The PDK used here is ASAP7 with modified .lib files: the timing, capacitance and power values were changed, while the .lef, .gds and wire RC files are unchanged. All results below are for the modified .lib, and differ from what the original PDK gives.

--- src/rtl/pipeline_stats_monitor_pkg.sv ---
// Shared MIPS-lite definitions for the retire-side statistics monitor:
// opcodes, instruction classes, counter index map and monitor states.
package mips_lite_pkg;

  localparam int OPC_W_DEF = 6;
  localparam int NUM_STATS = 9;

  localparam int STAT_CYCLES  = 0;
  localparam int STAT_TOTAL   = 1;
  localparam int STAT_ARITH   = 2;
  localparam int STAT_LOGIC   = 3;
  localparam int STAT_MEM     = 4;
  localparam int STAT_CONTROL = 5;
  localparam int STAT_TAKEN   = 6;
  localparam int STAT_STALLS  = 7;
  localparam int STAT_RAW     = 8;

  typedef enum logic [OPC_W_DEF-1:0] {
    ADD = 6'h00, ADDI, SUB, SUBI, MUL, MULI,
    OR, ORI, AND, ANDI, XOR, XORI,
    LDW, STW,
    BZ, BEQ, JR, HALT
  } opcode_e;

  typedef enum logic [2:0] {
    ARITH   = 3'd0,
    LOGIC   = 3'd1,
    MEM     = 3'd2,
    CONTROL = 3'd3,
    OTHER   = 3'd4
  } instr_class_e;

  typedef enum logic [1:0] {
    ST_IDLE = 2'd0,
    ST_RUN  = 2'd1,
    ST_DONE = 2'd2
  } monitor_state_e;

  function automatic instr_class_e classify(input logic [OPC_W_DEF-1:0] op);
    instr_class_e cls;
    if (op <= 6'h05) begin
      cls = ARITH;
    end else if (op <= 6'h0B) begin
      cls = LOGIC;
    end else if (op <= 6'h0D) begin
      cls = MEM;
    end else if (op <= 6'h11) begin
      cls = CONTROL;
    end else begin
      cls = OTHER;
    end
    return cls;
  endfunction

  // HALT is a control opcode but never redirects the PC.
  function automatic logic is_branch(input logic [OPC_W_DEF-1:0] op);
    return (op == BZ) || (op == BEQ) || (op == JR);
  endfunction

endpackage

--- src/rtl/pipeline_stats_monitor_if.sv ---
// Retire/statistics bus between a MIPS-lite core wrapper and the monitor.
interface pipeline_stats_monitor_if #(
  parameter int CNT_W = 32,
  parameter int OPC_W = 6
);
  logic             start;
  logic             retire_valid;
  logic [OPC_W-1:0] retire_opcode;
  logic             branch_taken;
  logic             stall;
  logic             raw_hazard;
  logic             stat_rd;
  logic [3:0]       stat_sel;
  logic             stat_vld;
  logic [CNT_W-1:0] stat_data;
  logic             running;
  logic             done;
  logic             ovf;

  modport master (
    output start, retire_valid, retire_opcode, branch_taken, stall, raw_hazard,
    output stat_rd, stat_sel,
    input  stat_vld, stat_data, running, done, ovf
  );

  modport slave (
    input  start, retire_valid, retire_opcode, branch_taken, stall, raw_hazard,
    input  stat_rd, stat_sel,
    output stat_vld, stat_data, running, done, ovf
  );
endinterface

--- src/rtl/pipeline_stats_monitor_stats_counter.sv ---
// Single statistics counter. Wraps by default; saturates at all-ones when
// STATS_SATURATE_EN is defined.
module stats_counter #(
  parameter int CNT_W = 32
) (
  input  logic             clock,
  input  logic             reset,
  input  logic             inc,
  output logic [CNT_W-1:0] value,
  output logic             at_max
);

  logic [CNT_W-1:0] value_q, value_d;

  always_comb begin
    value_d = value_q;
    if (inc) begin
`ifdef STATS_SATURATE_EN
      if (at_max) begin
        value_d = value_q;
      end else begin
        value_d = value_q + {{(CNT_W-1){1'b0}}, 1'b1};
      end
`else
      value_d = value_q + {{(CNT_W-1){1'b0}}, 1'b1};
`endif
    end else begin
      value_d = value_q;
    end
  end

  always_ff @(posedge clock or posedge reset) begin
    if (reset) begin
      value_q <= '0;
    end else begin
      value_q <= value_d;
    end
  end

  assign value  = value_q;
  assign at_max = &value_q;

endmodule

--- src/rtl/pipeline_stats_monitor.sv ---
// Retire-side statistics monitor: IDLE/RUN/DONE control, nine event counters
// and a registered read port. STATS_SATURATE_EN selects saturating counters + ovf.
module pipeline_stats_monitor
  import mips_lite_pkg::*;
#(
  parameter int CNT_W = 32,
  parameter int OPC_W = 6
) (
  input logic                     clock,
  input logic                     reset,
  pipeline_stats_monitor_if.slave bus
);

  monitor_state_e   state_q, state_d;
  logic             running_q, done_q;
  logic             stat_vld_q;
  logic [CNT_W-1:0] stat_data_q, stat_data_d;

  logic [OPC_W-1:0]     op_s;
  instr_class_e         cls_s;
  logic                 run_s, halt_s;
  logic [NUM_STATS-1:0] inc_s, at_max_s;
  logic [CNT_W-1:0]     cnt_s [NUM_STATS];

  assign op_s   = bus.retire_opcode;
  assign cls_s  = classify(op_s);
  assign run_s  = (state_q == ST_RUN);
  assign halt_s = run_s & bus.retire_valid & (op_s == HALT);

  always_comb begin
    state_d = state_q;
    case (state_q)
      ST_IDLE: begin
        if (bus.start) state_d = ST_RUN;
        else           state_d = ST_IDLE;
      end
      ST_RUN: begin
        if (halt_s) state_d = ST_DONE;
        else        state_d = ST_RUN;
      end
      ST_DONE: state_d = ST_DONE;
      default: state_d = ST_IDLE;
    endcase
  end

  // The HALT cycle is still RUN, so it is counted in full before DONE.
  always_comb begin
    inc_s = '0;
    if (run_s) begin
      inc_s[STAT_CYCLES]  = 1'b1;
      inc_s[STAT_TOTAL]   = bus.retire_valid;
      inc_s[STAT_ARITH]   = bus.retire_valid & (cls_s == ARITH);
      inc_s[STAT_LOGIC]   = bus.retire_valid & (cls_s == LOGIC);
      inc_s[STAT_MEM]     = bus.retire_valid & (cls_s == MEM);
      inc_s[STAT_CONTROL] = bus.retire_valid & (cls_s == CONTROL);
      inc_s[STAT_TAKEN]   = bus.retire_valid & bus.branch_taken & is_branch(op_s);
      inc_s[STAT_STALLS]  = bus.stall;
      inc_s[STAT_RAW]     = bus.raw_hazard;
    end else begin
      inc_s = '0;
    end
  end

  for (genvar gi = 0; gi < NUM_STATS; gi++) begin : g_cnt
    stats_counter #(.CNT_W(CNT_W)) u_cnt (
      .clock  (clock),
      .reset  (reset),
      .inc    (inc_s[gi]),
      .value  (cnt_s[gi]),
      .at_max (at_max_s[gi])
    );
  end

  // Counters are sampled before this edge's increment lands.
  always_comb begin
    stat_data_d = '0;
    if (bus.stat_rd && (bus.stat_sel < 4'd9)) begin
      stat_data_d = cnt_s[bus.stat_sel];
    end else begin
      stat_data_d = '0;
    end
  end

  always_ff @(posedge clock or posedge reset) begin
    if (reset) begin
      state_q     <= ST_IDLE;
      running_q   <= 1'b0;
      done_q      <= 1'b0;
      stat_vld_q  <= 1'b0;
      stat_data_q <= '0;
    end else begin
      state_q     <= state_d;
      running_q   <= (state_d == ST_RUN);
      done_q      <= (state_d == ST_DONE);
      stat_vld_q  <= bus.stat_rd;
      stat_data_q <= stat_data_d;
    end
  end

`ifdef STATS_SATURATE_EN
  logic ovf_q, ovf_d;

  assign ovf_d = ovf_q | (|(inc_s & at_max_s));

  always_ff @(posedge clock or posedge reset) begin
    if (reset) begin
      ovf_q <= 1'b0;
    end else begin
      ovf_q <= ovf_d;
    end
  end

  assign bus.ovf = ovf_q;
`else
  logic unused_at_max_s;

  assign unused_at_max_s = |at_max_s;
  assign bus.ovf         = 1'b0;
`endif

  assign bus.running   = running_q;
  assign bus.done      = done_q;
  assign bus.stat_vld  = stat_vld_q;
  assign bus.stat_data = stat_data_q;

endmodule

--- src/flat_wrapper.sv ---
// flat-port wrapper written by rule: the top's interface ports become plain ports
module pipeline_stats_monitor_flat import mips_lite_pkg::*;
#(
  parameter int CNT_W = 32,
  parameter int OPC_W = 6
)
  (clock, reset, bus_start, bus_retire_valid, bus_retire_opcode, bus_branch_taken, bus_stall, bus_raw_hazard, bus_stat_rd, bus_stat_sel, bus_stat_vld, bus_stat_data, bus_running, bus_done, bus_ovf);
  pipeline_stats_monitor_if #(.CNT_W(CNT_W), .OPC_W(OPC_W)) bus_i ();
  input logic clock;
  input logic reset;
  input wire logic [$bits(bus_i.start)-1:0] bus_start;
  input wire logic [$bits(bus_i.retire_valid)-1:0] bus_retire_valid;
  input wire logic [$bits(bus_i.retire_opcode)-1:0] bus_retire_opcode;
  input wire logic [$bits(bus_i.branch_taken)-1:0] bus_branch_taken;
  input wire logic [$bits(bus_i.stall)-1:0] bus_stall;
  input wire logic [$bits(bus_i.raw_hazard)-1:0] bus_raw_hazard;
  input wire logic [$bits(bus_i.stat_rd)-1:0] bus_stat_rd;
  input wire logic [$bits(bus_i.stat_sel)-1:0] bus_stat_sel;
  output wire logic [$bits(bus_i.stat_vld)-1:0] bus_stat_vld;
  output wire logic [$bits(bus_i.stat_data)-1:0] bus_stat_data;
  output wire logic [$bits(bus_i.running)-1:0] bus_running;
  output wire logic [$bits(bus_i.done)-1:0] bus_done;
  output wire logic [$bits(bus_i.ovf)-1:0] bus_ovf;
  assign bus_i.start = bus_start;
  assign bus_i.retire_valid = bus_retire_valid;
  assign bus_i.retire_opcode = bus_retire_opcode;
  assign bus_i.branch_taken = bus_branch_taken;
  assign bus_i.stall = bus_stall;
  assign bus_i.raw_hazard = bus_raw_hazard;
  assign bus_i.stat_rd = bus_stat_rd;
  assign bus_i.stat_sel = bus_stat_sel;
  assign bus_stat_vld = bus_i.stat_vld;
  assign bus_stat_data = bus_i.stat_data;
  assign bus_running = bus_i.running;
  assign bus_done = bus_i.done;
  assign bus_ovf = bus_i.ovf;
  pipeline_stats_monitor #(.CNT_W(CNT_W), .OPC_W(OPC_W)) u_core (.clock(clock), .reset(reset), .bus(bus_i));
endmodule
--- config.mk ---
export PLATFORM = asap7
export DESIGN_NAME = pipeline_stats_monitor_flat
export DESIGN_NICKNAME = d
export VERILOG_FILES = /design/src/rtl/pipeline_stats_monitor_pkg.sv /design/src/rtl/pipeline_stats_monitor_if.sv /design/src/rtl/pipeline_stats_monitor_stats_counter.sv /design/src/rtl/pipeline_stats_monitor.sv /design/src/flat_wrapper.sv
export SDC_FILE = /design/constraint.sdc
export NUM_CORES = 1
export LEC_CHECK = 0
export BC_NLDM_LIB_FILES = /design/modified/asap7sc7p5t_AO_RVT_FF_nldm_211120.lib /design/modified/asap7sc7p5t_INVBUF_RVT_FF_nldm_220122.lib /design/modified/asap7sc7p5t_OA_RVT_FF_nldm_211120.lib /design/modified/asap7sc7p5t_SIMPLE_RVT_FF_nldm_211120.lib /design/modified/asap7sc7p5t_SEQ_RVT_FF_nldm_220123.lib
export BUFFER_PORTS_ARGS = -buffer_cell BUFx2_ASAP7_75t_R
export CAP_MARGIN = 20
export CORE_MARGIN = 1.2
export CORE_UTILIZATION = 40
export CORNER = BC
export DETAILED_ROUTE_END_ITERATION = 10
export PLACE_DENSITY_LB_ADDON = 0.05
export SLEW_MARGIN = 40
export SYNTH_ARGS = -nofsm -noshare
export SYNTH_HDL_FRONTEND = slang
export SYNTH_HIERARCHICAL = 1
export SYNTH_MINIMUM_KEEP_SIZE = 0
export SYNTH_SLANG_ARGS = --single-unit
--- constraint.sdc ---
# times in ps, capacitances in fF
create_clock -name clock -period 319 [get_ports clock]
set_clock_uncertainty 10 [all_clocks]
set_input_delay 47.85 -clock clock [delete_from_list [all_inputs] [get_ports clock]]
set_output_delay 47.85 -clock clock [all_outputs]
set_load 0.5 [all_outputs]
--- asap7_excerpts/config.mk ---
# Excerpt of asap7/config.mk
# A value set with ?= is a default, which the design's own settings replace.
export DONT_USE_CELLS          = *x1p*_ASAP7* *xp*_ASAP7*
export DONT_USE_CELLS          += SDF* ICG*
export PLACE_DENSITY ?= 0.60
export MIN_ROUTING_LAYER       ?= M2
export MIN_CLK_ROUTING_LAYER   ?= M4
export MAX_ROUTING_LAYER       ?= M7
--- asap7_excerpts/tech.lef ---
# Excerpt of asap7/lef/asap7_tech_1x_201209.lef
LAYER M2
  TYPE ROUTING ;
  DIRECTION HORIZONTAL ;
  WIDTH 0.018 ;
  PITCH 0.045 0.036 ;
END M2
LAYER M3
  TYPE ROUTING ;
  DIRECTION VERTICAL ;
  PITCH 0.036 ;
  WIDTH 0.018 ;
END M3
LAYER M4
  TYPE ROUTING ;
  DIRECTION HORIZONTAL ;
  PITCH 0.048 ;
  WIDTH 0.024 ;
END M4
LAYER M5
  TYPE ROUTING ;
  DIRECTION VERTICAL ;
  PITCH 0.048 ;
  WIDTH 0.024 ;
END M5
LAYER M6
  TYPE ROUTING ;
  DIRECTION HORIZONTAL ;
  PITCH 0.064 ;
  WIDTH 0.032 ;
END M6
LAYER M7
  TYPE ROUTING ;
  DIRECTION VERTICAL ;
  PITCH 0.064 ;
  WIDTH 0.032 ;
  TYPE ROUTING ;
  DIRECTION VERTICAL ;
END M7
# Excerpt of asap7/lef/asap7sc7p5t_28_R_1x_220121a.lef
SITE asap7sc7p5t
  CLASS CORE ;
  SIZE 0.054 BY 0.270 ;
END asap7sc7p5t
--- asap7_excerpts/setRC.tcl ---
# Excerpt of asap7/setRC.tcl
# Resistance in kohm and capacitance in fF, per um of wire. Final timing uses extracted values instead.
set_layer_rc -layer M2 -resistance 4.62311E-02 -capacitance 1.84542E-01
set_layer_rc -layer M3 -resistance 3.63251E-02 -capacitance 1.53955E-01
set_layer_rc -layer M4 -resistance 2.03083E-02 -capacitance 1.89434E-01
set_layer_rc -layer M5 -resistance 1.93005E-02 -capacitance 1.71593E-01
set_layer_rc -layer M6 -resistance 1.18619E-02 -capacitance 1.76146E-01
set_layer_rc -layer M7 -resistance 1.25311E-02 -capacitance 1.47030E-01
set_wire_rc -signal -resistance 3.23151E-02 -capacitance 1.73323E-01
set_wire_rc -clock -resistance 5.13971E-02 -capacitance 1.44549E-01
--- asap7_excerpts/modified/cells.lib ---
/* Modified .lib (not the original ASAP7 values) */
/* An excerpt, not the whole library; the values are the modified ones that the flow read. It holds,
   for a selection of cell families, the type with the most total area after synthesis of the first
   run. Some cells of the worst setup path after synthesis of the first run are included. Delay
   tables are given for some arcs of that path, cut to the rows and columns near its slews and
   loads. Further tables are examples, with their first few index points only. All files have the
   units and conditions of the first. Everything else is left out. */
/* /design/modified/asap7sc7p5t_AO_RVT_FF_nldm_211120.lib (modified) */
library (asap7sc7p5t_AO_RVT_FF_nldm_211120) {
  delay_model : table_lookup;
  capacitive_load_unit (1,ff);
  leakage_power_unit : "1pW";
  time_unit : "1ps";
  voltage_unit : "1V";
  nom_voltage : 0.77;
  lu_table_template (delay_template_7x7_x1) {
    variable_1 : input_net_transition;
    variable_2 : total_output_net_capacitance;
  }
  cell (AOI21x1_ASAP7_75t_R) {
    area : 0.11664;
    leakage_power () {
      value : 50.0914;
    }
    pin (Y) {
      direction : output;
      function : "(!A1 * !B) + (!A2 * !B)";
      timing () {
        related_pin : "A1";
        timing_sense : negative_unate;
        timing_type : combinational;
        cell_rise (delay_template_7x7_x1) {
          index_1 ("5, 10, 20");
          index_2 ("0.36, 0.72, 1.44");
          values ( \
            "3.5212, 4.13258, 5.29746", \
            "4.07593, 4.75559, 5.94065", \
            "4.83488, 5.61748, 7.01469" \
          );
        }
      }
    }
    pin (A1) {
      direction : input;
      capacitance : 1.33897;
      rise_capacitance : 1.32114;
      fall_capacitance : 1.33897;
    }
    pin (A2) {
      direction : input;
      capacitance : 1.17695;
      rise_capacitance : 1.17595;
      fall_capacitance : 1.17695;
    }
    pin (B) {
      direction : input;
      capacitance : 1.34095;
      rise_capacitance : 1.34095;
      fall_capacitance : 1.33826;
    }
  }
}
/* /design/modified/asap7sc7p5t_INVBUF_RVT_FF_nldm_220122.lib (modified) */
library (asap7sc7p5t_INVBUF_RVT_FF_nldm_211120) {
  lu_table_template (delay_template_7x7_x1) {
    variable_1 : input_net_transition;
    variable_2 : total_output_net_capacitance;
  }
  cell (BUFx2_ASAP7_75t_R) {
    area : 0.0729;
    leakage_power () {
      value : 64.3642;
    }
    pin (Y) {
      direction : output;
      function : "A";
      timing () {
        related_pin : "A";
        timing_sense : positive_unate;
        timing_type : combinational;
        cell_rise (delay_template_7x7_x1) {
          index_1 ("5, 10");
          index_2 ("1.44, 2.88");
          values ( \
            "11.0364, 13.0254", \
            "12.3625, 14.3464" \
          );
        }
      }
    }
    pin (A) {
      direction : input;
      capacitance : 0.715532;
      rise_capacitance : 0.715532;
      fall_capacitance : 0.715115;
    }
  }
  cell (INVx1_ASAP7_75t_R) {
    area : 0.04374;
    leakage_power () {
      value : 21.2005;
    }
    pin (Y) {
      direction : output;
      function : "!A";
      timing () {
        related_pin : "A";
        timing_sense : negative_unate;
        timing_type : combinational;
        cell_rise (delay_template_7x7_x1) {
          index_1 ("5, 10, 20");
          index_2 ("0.72, 1.44");
          values ( \
            "4.68473, 6.46604", \
            "6.01789, 7.98289", \
            "7.90457, 10.5147" \
          );
        }
        cell_fall (delay_template_7x7_x1) {
          index_1 ("10, 20, 40");
          index_2 ("2.88, 5.76");
          values ( \
            "10.3464, 16.3569", \
            "13.0666, 19.3368", \
            "17.0118, 24.7974" \
          );
        }
      }
    }
    pin (A) {
      direction : input;
      capacitance : 0.69739;
      rise_capacitance : 0.697352;
      fall_capacitance : 0.69739;
    }
  }
}
/* /design/modified/asap7sc7p5t_OA_RVT_FF_nldm_211120.lib (modified) */
library (asap7sc7p5t_OA_RVT_FF_nldm_211120) {
  lu_table_template (delay_template_7x7_x1) {
    variable_1 : input_net_transition;
    variable_2 : total_output_net_capacitance;
  }
  cell (OAI21x1_ASAP7_75t_R) {
    area : 0.11664;
    leakage_power () {
      value : 63.1865;
    }
    pin (Y) {
      direction : output;
      function : "(!A1 * !A2) + (!B)";
      timing () {
        related_pin : "A1";
        timing_sense : negative_unate;
        timing_type : combinational;
        cell_rise (delay_template_7x7_x1) {
          index_1 ("5, 10, 20");
          index_2 ("0.72, 1.44, 2.88");
          values ( \
            "8.15779, 10.2078, 14.1743", \
            "9.76859, 11.7865, 15.7651", \
            "12.4568, 14.9527, 19.2145" \
          );
        }
      }
    }
    pin (A1) {
      direction : input;
      capacitance : 1.17725;
      rise_capacitance : 1.17725;
      fall_capacitance : 1.16367;
    }
    pin (A2) {
      direction : input;
      capacitance : 1.02497;
      rise_capacitance : 1.02373;
      fall_capacitance : 1.02497;
    }
    pin (B) {
      direction : input;
      capacitance : 1.30995;
      rise_capacitance : 1.30936;
      fall_capacitance : 1.30995;
    }
  }
}
/* /design/modified/asap7sc7p5t_SIMPLE_RVT_FF_nldm_211120.lib (modified) */
library (asap7sc7p5t_SIMPLE_RVT_FF_nldm_250407) {
  lu_table_template (delay_template_7x7) {
    variable_1 : input_net_transition;
    variable_2 : total_output_net_capacitance;
  }
  power_lut_template (power_template_7x7) {
    variable_1 : input_transition_time;
    variable_2 : total_output_net_capacitance;
  }
  cell (AND2x2_ASAP7_75t_R) {
    area : 0.08748;
    cell_leakage_power : 59.4032;
    leakage_power () {
      value : 59.4032;
    }
    pin (Y) {
      direction : output;
      function : "(A * B)";
    }
    pin (A) {
      direction : input;
      capacitance : 0.582493;
      rise_capacitance : 0.582493;
      fall_capacitance : 0.570863;
    }
    pin (B) {
      direction : input;
      capacitance : 0.594321;
      rise_capacitance : 0.593423;
      fall_capacitance : 0.594321;
    }
  }
  cell (AND5x1_ASAP7_75t_R) {
    area : 0.11664;
    pin (Y) {
      direction : output;
      function : "(A * B * C * D * E)";
      timing () {
        related_pin : "E";
        timing_sense : positive_unate;
        timing_type : combinational;
        cell_rise (delay_template_7x7) {
          index_1 ("10, 20");
          index_2 ("5.76, 11.52");
          values ( \
            "27.2163, 37.0815", \
            "27.8438, 37.7085" \
          );
        }
      }
    }
    pin (A) {
      direction : input;
      capacitance : 0.582754;
      rise_capacitance : 0.580831;
      fall_capacitance : 0.582754;
    }
    pin (B) {
      direction : input;
      capacitance : 0.53667;
      rise_capacitance : 0.53667;
      fall_capacitance : 0.526235;
    }
    pin (C) {
      direction : input;
      capacitance : 0.535215;
      rise_capacitance : 0.535215;
      fall_capacitance : 0.52385;
    }
    pin (D) {
      direction : input;
      capacitance : 0.534883;
      rise_capacitance : 0.534883;
      fall_capacitance : 0.522895;
    }
    pin (E) {
      direction : input;
      capacitance : 0.577217;
      rise_capacitance : 0.577217;
      fall_capacitance : 0.564334;
    }
  }
  cell (NAND2x1_ASAP7_75t_R) {
    area : 0.08748;
    cell_leakage_power : 70.1019;
    leakage_power () {
      value : 70.1019;
    }
    pin (Y) {
      direction : output;
      function : "(!A) + (!B)";
      timing () {
        related_pin : "A";
        timing_sense : negative_unate;
        timing_type : combinational;
        cell_rise (delay_template_7x7) {
          index_1 ("5, 10, 20");
          index_2 ("0.72, 1.44, 2.88");
          values ( \
            "7.91004, 9.95234, 13.9223", \
            "9.58186, 11.6364, 15.6333", \
            "12.5402, 14.9847, 19.1393" \
          );
        }
      }
    }
    pin (A) {
      direction : input;
      capacitance : 1.00345;
      rise_capacitance : 1.00345;
      fall_capacitance : 0.972138;
    }
    pin (B) {
      direction : input;
      capacitance : 1.00491;
      rise_capacitance : 1.00341;
      fall_capacitance : 1.00491;
    }
  }
  cell (NOR2x1_ASAP7_75t_R) {
    area : 0.08748;
    cell_leakage_power : 35.7809;
    leakage_power () {
      value : 35.7809;
    }
    pin (Y) {
      direction : output;
      function : "(!A * !B)";
      timing () {
        related_pin : "A";
        timing_sense : negative_unate;
        timing_type : combinational;
        cell_rise (delay_template_7x7) {
          index_1 ("5, 10, 20");
          index_2 ("0.72, 1.44");
          values ( \
            "6.31528, 8.07355", \
            "7.44964, 9.26403", \
            "8.91106, 11.0743" \
          );
        }
      }
    }
    pin (A) {
      direction : input;
      capacitance : 0.882446;
      rise_capacitance : 0.852728;
      fall_capacitance : 0.882446;
    }
    pin (B) {
      direction : input;
      capacitance : 0.894394;
      rise_capacitance : 0.894394;
      fall_capacitance : 0.892806;
    }
  }
  cell (OR4x1_ASAP7_75t_R) {
    area : 0.10206;
    cell_leakage_power : 87.4113;
    leakage_power () {
      value : 87.4113;
    }
    pin (Y) {
      direction : output;
      function : "(A) + (B) + (C) + (D)";
      timing () {
        related_pin : "A";
        timing_sense : positive_unate;
        timing_type : combinational;
        cell_fall (delay_template_7x7) {
          index_1 ("20, 40, 80");
          index_2 ("2.88, 5.76, 11.52");
          values ( \
            "30.7016, 38.0725, 51.206", \
            "35.41, 42.8642, 56.0183", \
            "42.186, 49.7447, 63.1845" \
          );
        }
      }
      internal_power () {
        related_pin : "D";
        rise_power (power_template_7x7) {
          index_1 ("5, 10");
          index_2 ("0.72, 1.44");
          values ( \
            "0.246708, 0.25474", \
            "0.244571, 0.252736" \
          );
        }
      }
    }
    pin (A) {
      direction : input;
      capacitance : 0.729192;
      rise_capacitance : 0.729192;
      fall_capacitance : 0.727472;
    }
    pin (B) {
      direction : input;
      capacitance : 0.681146;
      rise_capacitance : 0.66838;
      fall_capacitance : 0.681146;
    }
    pin (C) {
      direction : input;
      capacitance : 0.679691;
      rise_capacitance : 0.665629;
      fall_capacitance : 0.679691;
    }
    pin (D) {
      direction : input;
      capacitance : 0.699792;
      rise_capacitance : 0.684504;
      fall_capacitance : 0.699792;
    }
  }
  cell (TIEHIx1_ASAP7_75t_R) {
    area : 0.04374;
    cell_leakage_power : 0.700525;
    leakage_power () {
      value : 0.700525;
    }
    pin (H) {
      direction : output;
      function : "1";
    }
  }
  cell (XNOR2x2_ASAP7_75t_R) {
    area : 0.16038;
    cell_leakage_power : 123.492;
    leakage_power () {
      value : 123.492;
    }
    pin (Y) {
      direction : output;
      function : "(A * B) + (!A * !B)";
      timing () {
        related_pin : "B";
        timing_sense : non_unate;
        timing_type : combinational;
        cell_rise (delay_template_7x7) {
          index_1 ("10, 20");
          index_2 ("1.44, 2.88, 5.76");
          values ( \
            "18.2683, 20.1718, 23.588", \
            "20.4811, 22.3835, 25.8023" \
          );
        }
      }
      internal_power () {
        related_pin : "B";
        rise_power (power_template_7x7) {
          index_1 ("5, 10, 20");
          index_2 ("1.44, 2.88");
          values ( \
            "0.679068, 0.689784", \
            "0.672581, 0.682656", \
            "0.668648, 0.678925" \
          );
        }
      }
    }
    pin (A) {
      direction : input;
      capacitance : 1.08224;
      rise_capacitance : 1.07583;
      fall_capacitance : 1.08224;
    }
    pin (B) {
      direction : input;
      capacitance : 1.01434;
      rise_capacitance : 1.01434;
      fall_capacitance : 0.918217;
    }
  }
}
/* /design/modified/asap7sc7p5t_SEQ_RVT_FF_nldm_220123.lib (modified) */
library (asap7sc7p5t_SEQ_RVT_FF_nldm_220123) {
  lu_table_template (delay_template_7x7) {
    variable_1 : input_net_transition;
    variable_2 : total_output_net_capacitance;
  }
  power_lut_template (passive_power_template_7x1) {
    variable_1 : input_transition_time;
  }
  cell (DFFASRHQNx1_ASAP7_75t_R) {
    area : 0.37908;
    leakage_power () {
      value : 156.35;
    }
    pin (QN) {
      direction : output;
      function : "IQN";
      timing () {
        related_pin : "CLK";
        timing_sense : non_unate;
        timing_type : rising_edge;
        cell_rise (delay_template_7x7) {
          index_1 ("5, 10");
          index_2 ("0.72, 1.44");
          values ( \
            "21.058, 23.0712", \
            "21.9216, 23.9406" \
          );
        }
      }
    }
    pin (CLK) {
      direction : input;
      capacitance : 0.618877;
      rise_capacitance : 0.618877;
      fall_capacitance : 0.618638;
      internal_power () {
        when : "(!D * !RESETN * !SETN * !QN)";
        rise_power (passive_power_template_7x1) {
          index_1 ("5, 10, 20");
          values ( \
            "0.2676, 0.263728, 0.259978" \
          );
        }
      }
    }
    pin (D) {
      direction : input;
      capacitance : 0.766818;
      rise_capacitance : 0.766818;
      fall_capacitance : 0.763229;
    }
    pin (RESETN) {
      direction : input;
      capacitance : 0.987578;
      rise_capacitance : 0.987578;
      fall_capacitance : 0.984373;
    }
    pin (SETN) {
      direction : input;
      capacitance : 1.43229;
      rise_capacitance : 1.4294;
      fall_capacitance : 1.43229;
    }
    ff (IQN,IQNN) {
      clear : "!SETN";
      clocked_on : "CLK";
      next_state : "!D";
      preset : "!RESETN";
    }
  }
}
Results with the modified .lib:
; Word-level counts from Yosys, hierarchy flattened
; Index checks and enable logic that the tools add are counted.
[op_classes]
addsub = 9
multipliers = 0
div_mod_pow = 0
n_lt_le_gt_ge = 6
eq_ne = 11
shift = 0
muxes = 12
bitwise = 9
n_reduce_logical = 5
[ops]
columns = cell, n
row1 = $add A32 B1 Y32 const B, 9
row2 = $bmux W32 S4, 1
row3 = $mux W32, 3
row4 = $eq A6 B4 Y1 const B, 2
row5 = $eq A6 B5 Y1 const B, 2
row6 = $le A6 B4 Y1 const B, 2
row7 = $mux W3, 4
row8 = $mux W9, 1
row9 = $and A1 B1 Y1, 8
row10 = $eq A3 B2 Y1 const B, 2
row11 = $le A6 B3 Y1 const B, 1
row12 = $le A6 B5 Y1 const B, 1
row13 = $pmux W2 S3, 1
row14 = $ge A5 B5 Y1 const B, 1
row15 = $not A4 Y5, 1
row16 = $eq A2 B1 Y1 const B, 2
row17 = $eq A2 B2 Y1 const B, 2
row18 = $lt A4 B4 Y1 const B, 1
row19 = $eq A3 B1 Y1 const B, 1
row20 = $logic_not A3 Y1, 1
row21 = $logic_not A2 Y1, 1
row22 = $logic_or A1 B1 Y1, 2
row23 = $mux W2, 1
row24 = $logic_and A1 B1 Y1, 1
row25 = $mux W1, 1
[word_totals]
ff_bits = 325
latchBits = 0
ram_bits = 0
rom_bits = 0
inputBits = 18
out_inout_bits = 36
word_cells = 66
mem_count = 0

; Longest topological paths before layout
; Gate-level depths: netlist of the first run.
[logic_depth]
word_depth = 8
ltp_mapped = 9
ltp_nobuf = 8

; Cells and area by module
; The synthesis of the first run kept the hierarchy.
[modules_own_cells]
columns = module, instances, cells_per_inst, area_per_inst_um2, seq_area_each_um2
row1 = stats_counter, 9, 156, 24.072, 12.131
row2 = pipeline_stats_monitor, 1, 582, 69.095, 13.268

; Worst setup path after synthesis of the first run
; No wires, ideal clock.
[synth_timing]
kind = input to register
startpoint = input bus_retire_opcode[5]
endpoint = register u_core.g_cnt[4].u_cnt.value_q[22]
setup_ps = 8.3
arrival_time_ps = 199.5
required_time_ps = 300.7
path_slack_ps = 101.2
path_stages = 7
n_path_buf = 0
path_cell_list = INVx1 > AND4x1 > AND5x1 > INVx1 > OR4x1 > OR5x1 > XNOR2x2
[synth_via]
elab_chain_len = 8
elab_cells_between_ends = 11
classes_between = order compare (4) / eq/ne (1) / mux (5) / bitwise (1)
[synth_lines]
columns = element, line_no
row1 = "start, declared", flat_wrapper.sv:13  ; input wire logic [$bits(bus_i.retire_opcode)-1:0] bus_retire_opcode;
row2 = $le A6 B5 Y1, pipeline_stats_monitor_pkg.sv:47  ; end else if (op <= 6'h11) begin
row3 = $mux W3, pipeline_stats_monitor_pkg.sv:47
row4 = $mux W3, pipeline_stats_monitor_pkg.sv:45  ; end else if (op <= 6'h0D) begin
row5 = $mux W3, pipeline_stats_monitor_pkg.sv:43  ; end else if (op <= 6'h0B) begin
row6 = $mux W3 (*), pipeline_stats_monitor_pkg.sv:41  ; if (op <= 6'h05) begin
row7 = $eq A3 B2 Y1 (*), pipeline_stats_monitor.sv:54  ; inc_s[STAT_MEM] = bus.retire_valid & (cls_s == MEM);
row8 = $and A1 B1 Y1 (*), pipeline_stats_monitor.sv:54
row9 = $mux W9 (*), pipeline_stats_monitor.sv:49  ; if (run_s) begin
row10 = via u_core.inc_s[4], pipeline_stats_monitor.sv:22  ; logic [NUM_STATS-1:0] inc_s, at_max_s;
row11 = "end signal, assigned", pipeline_stats_monitor_stats_counter.sv:36  ; value_q <= value_d;
row12 = "end, declared", pipeline_stats_monitor_stats_counter.sv:13  ; logic [CNT_W-1:0] value_q, value_d;
; The timed path passes the listed nets; every way through them passes the cells marked *.
; A chain may end at the register's enable or synchronous reset.

; The excerpt's cells in the synthesized netlist of the first run
[synth_cell_usage]
columns = lib_cell, n, area_um2
row1 = DFFASRHQNx1, 323, 122.443
row2 = XNOR2x2, 243, 38.972
row3 = OR4x1, 162, 16.534
row4 = INVx1, 359, 15.703
row5 = OAI21x1, 92, 10.731
row6 = AOI21x1, 64, 7.465
row7 = AND2x2, 62, 5.424
row8 = NOR2x1, 38, 3.324
row9 = NAND2x1, 33, 2.887
row10 = BUFx2, 39, 2.843
row11 = TIEHIx1, 10, 0.437
row12 = AND5x1, 1, 0.117
row13 = types not in the excerpt (18), 560, 58.859
row14 = total, 1986, 285.739

; Slew, load and delay along the worst setup path after synthesis of the first run
; No wires, ideal clock.
[synth_launch]
kind = input to register
port_arrival_ps = 47.8
[synth_arcs]
columns = lib_cell, pins, edges, in_slew_ps, load_cap_fF, arc_delay_ps
row1 = INVx1, A -> Y, fall -> rise, 0.0, 0.63, 3.2
row2 = AND4x1, C -> Y, rise -> rise, 4.1, 3.70, 19.4
row3 = AND5x1, E -> Y, rise -> rise, 17.3, 2.45, 22.0
row4 = INVx1, A -> Y, rise -> fall, 13.7, 5.49, 16.9
row5 = OR4x1, A -> Y, fall -> fall, 26.3, 5.78, 39.6
row6 = OR5x1, C -> Y, fall -> fall, 32.1, 0.92, 32.9
row7 = XNOR2x2, B -> Y, fall -> rise, 11.8, 0.77, 17.8
[synth_capture]
arrival_time_ps = 199.5
required_time_ps = 300.7
path_slack_ps = 101.2

Results with the modified .lib:
==> results of run 1 <==
-- metal layers --
layer / up-vias / global-route usage [%] / wire (um)
M7: - / 0 / 0
M6: 0 / 0 / 0
M5: 0 / 1.10 / 92
M4: 48 / 1.40 / 447
M3: 842 / 19.3 / 3390
M2: 11500 / 25.4 / 3030
M1: 7000 / - / -
-- metrics by stage --
stage	area, sq um	std cells	worst slack (ps)	total power, uW	hold WS, ps
2_1_floorplan	298	2281	101	1850	14.5
3_3_place_gp	305	2532	60.6	1980	14.9
3_5_place_dp	306	2534	60.3	1990	15.1
4_1_cts	313	2571	76.1	2970	0.0144
5_1_grt	313	2571	62.9	3060	1.25
6_report	313	2571	67.8	2950	5.93
-- cell usage in the layout (no fill, tap or decap), types with 62 or more instances in the layout --
master	instances
AND2x2	62
AOI21x1	64
DFFASRHQNx1	323
INVx1	354
OAI21x1	92
OR2x2	123
OR3x1	154
OR4x1	153
OR5x1	63
TIEHIx1	323
XNOR2x2	243
-- final timing paths --
path	start	end	slack, ps	cells past startpoint
max	u_core/bus.running	u_core/g_cnt[2].u_cnt/value[28]	68	7
max reg2reg	u_core/bus.running	u_core/g_cnt[2].u_cnt/value[28]	68	7
max in group asynchronous	reset	u_core/g_cnt[0].u_cnt/value[0]	201	3
min	bus_stat_rd	u_core/bus.stat_vld	6	3
min in group asynchronous	reset	u_core/g_cnt[4].u_cnt/value[2]	17	3
min reg2reg	u_core/bus.running	u_core/bus.done	16	1
-- final cells by class --
| cell class | instances | area [sq um] | area share, % |
|---|---|---|---|
| clock inverter | 9 | 0.554 | 0.177 |
| inverter | 352 | 15.4 | 4.93 |
| clock buffer | 22 | 6.33 | 2.02 |
| timing repair buffer | 80 | 6.44 | 2.06 |
| tie | 324 | 14.2 | 4.53 |
| tap | 246 | 7.17 | 2.29 |
| multi-input combinational | 1215 | 141 | 44.9 |
| sequential | 323 | 122 | 39.1 |
-- registers in the layout, indices dropped and copies added (netlist names) --
| register | flops |
|---|---|
| u_core/bus.done | 1 |
| u_core/bus.running | 1 |
| u_core/bus.stat_data | 32 |
| u_core/bus.stat_vld | 1 |
| u_core/g_cnt.u_cnt/value | 288 |
-- power breakdown --
group	internal (uW)	leakage (uW)	switching, uW	total (uW)
sequential	993	0.0283	237	1230
clock	330	0.00488	649	979
combinational	277	0.106	464	741
-- worst max-delay path, stage by stage (launching register included) --
cell         delay, ps
DFFASRHQNx1         24
INVx1               19
AND4x1              28
AND4x1              23
INVx1               24
OR5x1               49
OR5x1               38
XNOR2x1             14
==> impl_metrics.yaml, run 1 <==
logic_synthesis:
  ys_warn_count: 42
  netlist_area_sq_um: 284
  syn_area_per_cell_sq_um: 0.145
  synthCells: 1968
finish:
  diodes: 0
  areaGrowthSynthToFinish_pct: 10.1
  fin_util_pct: 44.5
  layout-drive-gt1-share_pct: 25.7
  fillers: 3683
  layout.nets: 2332
critical_path:
  end_kind: "flop"
  crit_type: "reg2reg"
  cp.arrival_ps: 295
  cp.required_ps: 363
  cp-start-kind: "flop"
  crit_fanout: 8
routing:
  drc: 0
  wl_per_cell_um: 2.71
  routed_wl_um: 6960
  drtAntennaViolNets: 0
  detail_route.iter0.violations: 486
  firstDrtPassIters: 4
  via_per_inst: 7.55
  num_vias: 19400
sta:
  min_period_ps: 251
  fin_setup_tns_ps: 0
  fmax_ghz: 3.98
  slew_violations: 0
  maxSlewHeadroom_pct: 41.2
  period_share_pct: 78.8
  tightest_slew_ps: 188
  hold_viol: 0
  setup_viol: 0
  rsz0062_at_grt: "false"
cts:
  cts_root_buf: "BUFx8"
  cts_tree: "done"
  clock_sinks: 323
  cts_setup_buffers: 0
  clk_pin_slew_ps: 13
  post_cts_resized: 0
  cts_inserted_buffers: 18
  cts_max_path_buffers: 3
  htree_num_levels: 1
  holdBufCountCts: 6
  clk_latency_ps: 64
place:
  io_buffers: 52
  hpwl_um: 5400
  gp_congestion: 0.606
power:
  ir_drop_uv: 6610
  power_density_mw_per_mm2: 9420
  power.leakage_uw: 0.140
floorplanning:
  fp.dieH_um: 29.1
  fp.dieW_um: 29.1
  rows: 98
  start_util_pct: 40.4
  core_area_sq_um: 704
  die-area_sq_um: 845
  io_pins: 54
grt:
  grt_pass1_vias: 16600
  grt.total_usage_pct: 9.66
  grt_max_degree: 72
  grt_pass1_wl_um: 10200
  overflow: 0
worst_hold_path:
  hold_class: "in2reg"
status:
  outcome: "complete, no violations"
job:
  drv_cap: 0
No activity file was read; power rests on OpenSTA's default activity.
==> run 2, diff against run 1 <==
--- a/config.mk
+++ b/config.mk
@@ -5,6 +5,7 @@
 export SDC_FILE = /design/constraint.sdc
 export NUM_CORES = 1
 export LEC_CHECK = 0
+export ABC_AREA = 1
 export BC_NLDM_LIB_FILES = /design/modified/asap7sc7p5t_AO_RVT_FF_nldm_211120.lib /design/modified/asap7sc7p5t_INVBUF_RVT_FF_nldm_220122.lib /design/modified/asap7sc7p5t_OA_RVT_FF_nldm_211120.lib /design/modified/asap7sc7p5t_SIMPLE_RVT_FF_nldm_211120.lib /design/modified/asap7sc7p5t_SEQ_RVT_FF_nldm_220123.lib
 export BUFFER_PORTS_ARGS = -buffer_cell BUFx2_ASAP7_75t_R
 export CAP_MARGIN = 20
==> constraint.sdc (replaced) <==
# times in ps, capacitances in fF
create_clock -name clock -period 210 [get_ports clock]
set_clock_uncertainty 10 [all_clocks]
set_input_delay 31.5 -clock clock [delete_from_list [all_inputs] [get_ports clock]]
set_output_delay 31.5 -clock clock [all_outputs]
set_load 0.5 [all_outputs]
Results with the modified .lib:
==> run 2 against run 1 <==
  * Final cell count increased by 35%
  * Non-clock buffer count grew 46
  * Combinational power grew 100%
  * Wire length up 19%
  * Design area rose by 24%
  * Clock power rose by 51%
  * Die area grew 23%
  * Maximum frequency is 29% higher
  * Largest cell class unchanged
==> impl_metrics.yaml, run 2 <==
status:
  outcome: "complete, no violations"
floorplanning:
  core_area_sq_um: 876
  die-area_sq_mm: 0.00104
  rows: 109
  io_pins: 54
  fp.dieW_um: 32.2
  start_util_pct: 40.6
  fp.dieH_um: 32.2
power:
  power.leakage_uw: 0.143
  power_density_mw_per_mm2: 11800
  ir_drop_uv: 7050
cts:
  cts_inserted_buffers: 19
  clock_sinks: 323
  htree_num_levels: 1
  cts_tree: "done"
  cts_root_buf: "BUFx8"
  clk_pin_slew_ps: 18
  cts_max_path_buffers: 3
  clk_latency_ps: 70
  cts_setup_buffers: 0
finish:
  largest_reg_flops: 288
  layout.nets: 3195
  regArea_sq_um: 122
  final_area_sq_um: 388
  multi_input_area_sq_um: 196
  diodes: 0
  areaGrowthSynthToFinish_pct: 9.12
  layout-drive-gt1-share_pct: 23.8
  fillers: 4748
  final_cell_mix: "503 x INVx1, 375 x AOI21x1, 323 x DFFASRHQNx1, 323 x TIEHIx1, 306 x NOR2x1"
  final_common_cell: "INVx1"
grt:
  grt_pass1_wl_um: 12600
  grt_max_degree: 65
  grt.total_usage_pct: 9.64
  grt_pass1_vias: 21200
  overflow: 0
logic_synthesis:
  netlist_area_sq_um: 356
  syn_area_per_cell_sq_um: 0.128
  synthCells: 2790
  ys_warn_count: 42
sta:
  tightest_slew_ps: 137
  min_period_ps: 195
  fin_setup_tns_ps: 0
  rsz0062_at_grt: "false"
  slew_violations: 0
  fmax_ghz: 5.12
  setup_viol: 0
  hold_viol: 0
  maxSlewHeadroom_pct: 57.3
  period_share_pct: 93.0
critical_path:
  crit_fanout: 8
  path_delay_family: "simple AND/OR/NAND/NOR gates"
  crit_slowest_cell: "DFFASRHQNx1"
  cp.arrival_ps: 239
  path_buf_inv: 2
  critical-path-max-stage-delay_ps: 31
  cp.required_ps: 254
  crit_path_cell_trace: "INVx1 -> NOR2x1 -> AND3x1 -> OA21x2 -> BUFx3 -> AND3x1 -> AND3x1 -> XOR2x1"
  crit_type: "reg2reg"
  end_kind: "flop"
  cp-start-kind: "flop"
  path_common_cell: "AND3x1"
worst_hold_path:
  hold_class: "in2reg"
place:
  io_buffers: 52
  gp_congestion: 0.577
  hpwl_um: 6870
  dpl_cell_area_sq_um: 380
routing:
  wl_per_cell_um: 2.40
  num_vias: 22800
  routed_wl_um: 8310
  detail_route.iter0.violations: 335
  drc: 0
  firstDrtPassIters: 4
  drtAntennaViolNets: 0
  via_per_inst: 6.59
job:
  drv_cap: 0
## run 2: changes by cell type in the layout (fill, tap and decap cells not counted), sizes merged, moves of 92 or more
cell,before,now
NOR2,38,372
INV,361,622
NAND2,33,170
AND3,15,310
AOI21,64,375
AND2,62,279
XOR2,0,180
OR2,123,0
OAI21,92,0
XNOR2,252,9
OR3,163,0
OR4,162,0
## run 2: power breakdown
part / switching (uW) / internal [uW]
combinational: 1030 / 449
clock: 1000 / 472
sequential: 267 / 1370
total: 2300 / 2290
## run 2: path summary, 6_finish.rpt
check | from | endpoint | slack, ps | cells past startpoint
max reg2reg | u_core/bus.done | u_core/g_cnt[6].u_cnt/value[17] | 15 | 8
max | u_core/bus.done | u_core/g_cnt[6].u_cnt/value[17] | 15 | 8
min reg2reg | u_core/g_cnt[8].u_cnt/value[3] | u_core/g_cnt[8].u_cnt/value[3] | 16 | 1
min | bus_retire_valid | u_core/g_cnt[3].u_cnt/value[15] | 6 | 6
max in group asynchronous | reset | u_core/bus.stat_data[28] | 115 | 4
min in group asynchronous | reset | u_core/g_cnt[5].u_cnt/value[6] | 14 | 3
## run 2: worst min-delay path, stage by stage
cell	delay (ps)
BUFx2	10
AND3x1	11
INVx1	7
AOI211x1	14
AOI21x1	6
NOR2x1	6
## run 2: cell type report
cell class | instances | share of cell area (%)
clock buffers | 20 | 1.50
clock inverters | 9 | 0.244
inverters | 614 | 7.62
multi-input cells | 1769 | 50.6
flip-flops and latches | 323 | 31.5
well taps | 273 | 2.05
tie cells | 324 | 3.65
repair buffers | 126 | 2.82
## run 2: metal layers
metal	wire length (um)	vias to the layer above	global-route usage, %
M1	-	8805	-
M2	3470	13100	23.6
M3	4300	781	20.8
M4	458	60	1.39
M5	79	0	0.824
M6	0	0	0
M7	0	-	0
## run 2: repair_timing
item	CTS	global route
hold buffers	20	0
endpoints found under the setup margin	0	0
hold endpoints to repair	16	0
gates resized for setup	0	0
## run 2: through the flow
step	power (uW)	setup WS, ps	hold WS (ps)	utilization [%]	std cells
2_1_floorplan	2920	35.0	14.4	-	3103
4_1_cts	4640	19.3	1.62	44.4	3458
6_report	4590	14.6	5.53	44.4	3458
5_1_grt	4790	6.08	2.69	44.4	3458
3_5_place_dp	3140	11.8	15.7	43.4	3409
3_3_place_gp	3130	11.7	15.6	43.4	3409
==> run 3, diff against run 2 <==
--- a/config.mk
+++ b/config.mk
@@ -13,7 +13,9 @@
 export CORE_UTILIZATION = 40
 export CORNER = BC
 export DETAILED_ROUTE_END_ITERATION = 10
+export GPL_ROUTABILITY_DRIVEN = 0
 export PLACE_DENSITY_LB_ADDON = 0.05
+export RECOVER_POWER = 50
 export SLEW_MARGIN = 40
 export SYNTH_ARGS = -nofsm -noshare
 export SYNTH_HDL_FRONTEND = slang
Results with the modified .lib:
==> run 3 against run 2 <==
  * Sequential power hardly changed
  * Global-route usage is the same
  * Utilization fell by 0.058 points
  * Design area decreased by 0.13%
  * Power about the same
  * Largest power group unchanged
==> impl_metrics.yaml, run 3 (synthesized netlist as in run 2, its figures left out) <==
status:
  outcome: "complete, no violations"
routing:
  detail_route.iter0.violations: 318
  drc: 0
  routed_wl_um: 8320
  firstDrtPassIters: 4
  via_per_inst: 6.62
  wl_per_cell_um: 2.41
  num_vias: 22900
  top_layer_used: "M5"
  m2_length_um: 3480
  drtAntennaViolNets: 0
  m3_length_um: 4300
  m4_length_um: 456
power:
  clockPowerShare_pct: 32.2
  p_int_uw: 2290
  power.leakage_uw: 0.142
  netSwitchingFraction_pct: 50.1
  ir_drop_uv: 7050
  p_sw_uw: 2300
  power_density_mw_per_mm2: 11800
  p_comb_share_pct: 32.1
  seqPwrFrac_pct: 35.7
cts:
  holdBufCountCts: 20
  cts_setup_buffers: 0
  post_cts_resized: 0
  cts_inserted_buffers: 19
  clk_latency_ps: 70
  clock_sinks: 323
  htree_num_levels: 1
  cts_root_buf: "BUFx8"
  cts_max_path_buffers: 3
  cts_tree: "done"
  clk_pin_slew_ps: 18
finish:
  layout.nets: 3195
  final_area_sq_um: 388
  diodes: 0
  final_cell_mix: "505 x INVx1, 375 x AOI21x1, 323 x DFFASRHQNx1, 323 x TIEHIx1, 306 x NOR2x1"
  final_common_cell: "INVx1"
  largest_reg_flops: 288
  areaGrowthSynthToFinish_pct: 8.98
  layout-drive-gt1-share_pct: 23.7
sta:
  min_period_ps: 196
  maxSlewHeadroom_pct: 54.4
  slew_violations: 0
  setup_viol: 0
  period_share_pct: 93.3
  fmax_ghz: 5.10
  rsz0062_at_grt: "false"
  fin_setup_tns_ps: 0
  hold_viol: 0
  tightest_slew_ps: 146
  layout_setup_ws_ps: 14.0
floorplanning:
  start_util_pct: 40.6
  fp.dieH_um: 32.2
  fp.dieW_um: 32.2
  io_pins: 54
  rows: 109
  die-area_sq_mm: 0.00104
  core_area_sq_um: 876
critical_path:
  crit_fanout: 8
  r2r_start: "u_core/bus.done"
  cp.arrival_ps: 240
  cp.required_ps: 254
  cp-start-kind: "flop"
  worstRegToRegCells: 8
  end_kind: "flop"
  crit_type: "reg2reg"
  cp-startpoint: "u_core/bus.done"
worst_hold_path:
  hold_depth: 6
  hold_class: "in2reg"
  hp-start: "bus_retire_valid"
place:
  hpwl_um: 6870
  post-place-ws_ps: 11.8
  io_buffers: 52
  dpl_cell_area_sq_um: 380
grt:
  overflow: 0
  grt_pass1_wl_um: 12600
  grt_pass1_vias: 21200
  grt.total_usage_pct: 9.64
  grt_max_degree: 65
job:
  drv_cap: 0
[run 3: cell count changes in the layout (fill, tap and decap cells not counted)]
cell    change
BUFx6f      -4
BUFx2      +16
INVx2       -2
INVx1       +2
BUFx3      -11
BUFx4       -1
[run 3: final timing paths]
kind / slack [ps] / to
max: 14 / u_core/g_cnt[6].u_cnt/value[17]
min: 5 / u_core/g_cnt[3].u_cnt/value[15]
max reg2reg: 14 / u_core/g_cnt[6].u_cnt/value[17]
min reg2reg: 16 / u_core/g_cnt[8].u_cnt/value[3]
max in group asynchronous: 103 / u_core/g_cnt[5].u_cnt/value[17]
min in group asynchronous: 12 / u_core/g_cnt[5].u_cnt/value[6]
[run 3: metrics by stage]
stage | power (uW) | hold WS, ps | cells | utilization, %
floorplan | 2920 | 14.4 | 3103 | -
global placement | 3130 | 15.6 | 3409 | 43.4
detailed placement | 3140 | 15.7 | 3409 | 43.4
CTS | 4640 | 1.62 | 3458 | 44.4
global route | 4780 | 2.69 | 3458 | 44.3
finish | 4590 | 5.04 | 3458 | 44.3
[run 3: cell type report]
cell class | instances | area [sq um]
inverters | 614 | 29.6
clock inverters | 9 | 0.948
repair buffers | 126 | 10.5
multi-input cells | 1769 | 196
flip-flops and latches | 323 | 122
fillers | 4758 | 488
tie cells | 324 | 14.2
well taps | 273 | 7.96
clock buffers | 20 | 5.83
[run 3: critical path: stages, from the launching register on]
cell and delay [ps]:
DFFASRHQNx1 31, INVx1 15, NOR2x1 12, AND3x1 12, OA21x2 26, BUFx3 22, AND3x1 12, AND3x1 20
XOR2x1 15
[run 3: per-layer routing]
layer	GRT usage (%)	up-vias
M1	-	8802
M2	23.6	13200
M3	20.8	791
M4	1.39	62
M5	0.824	0
M6	0	0
M7	0	-
[run 3: power by group through the flow]
| stage | clock [uW] | sequential, uW | combinational (uW) |
|---|---|---|---|
| floorplan | 0 | 1650 | 1280 |
| global placement | 0 | 1670 | 1470 |
| detailed placement | 0 | 1670 | 1470 |
| CTS | 1520 | 1640 | 1480 |
| global route | 1580 | 1650 | 1560 |
| finish | 1480 | 1640 | 1470 |
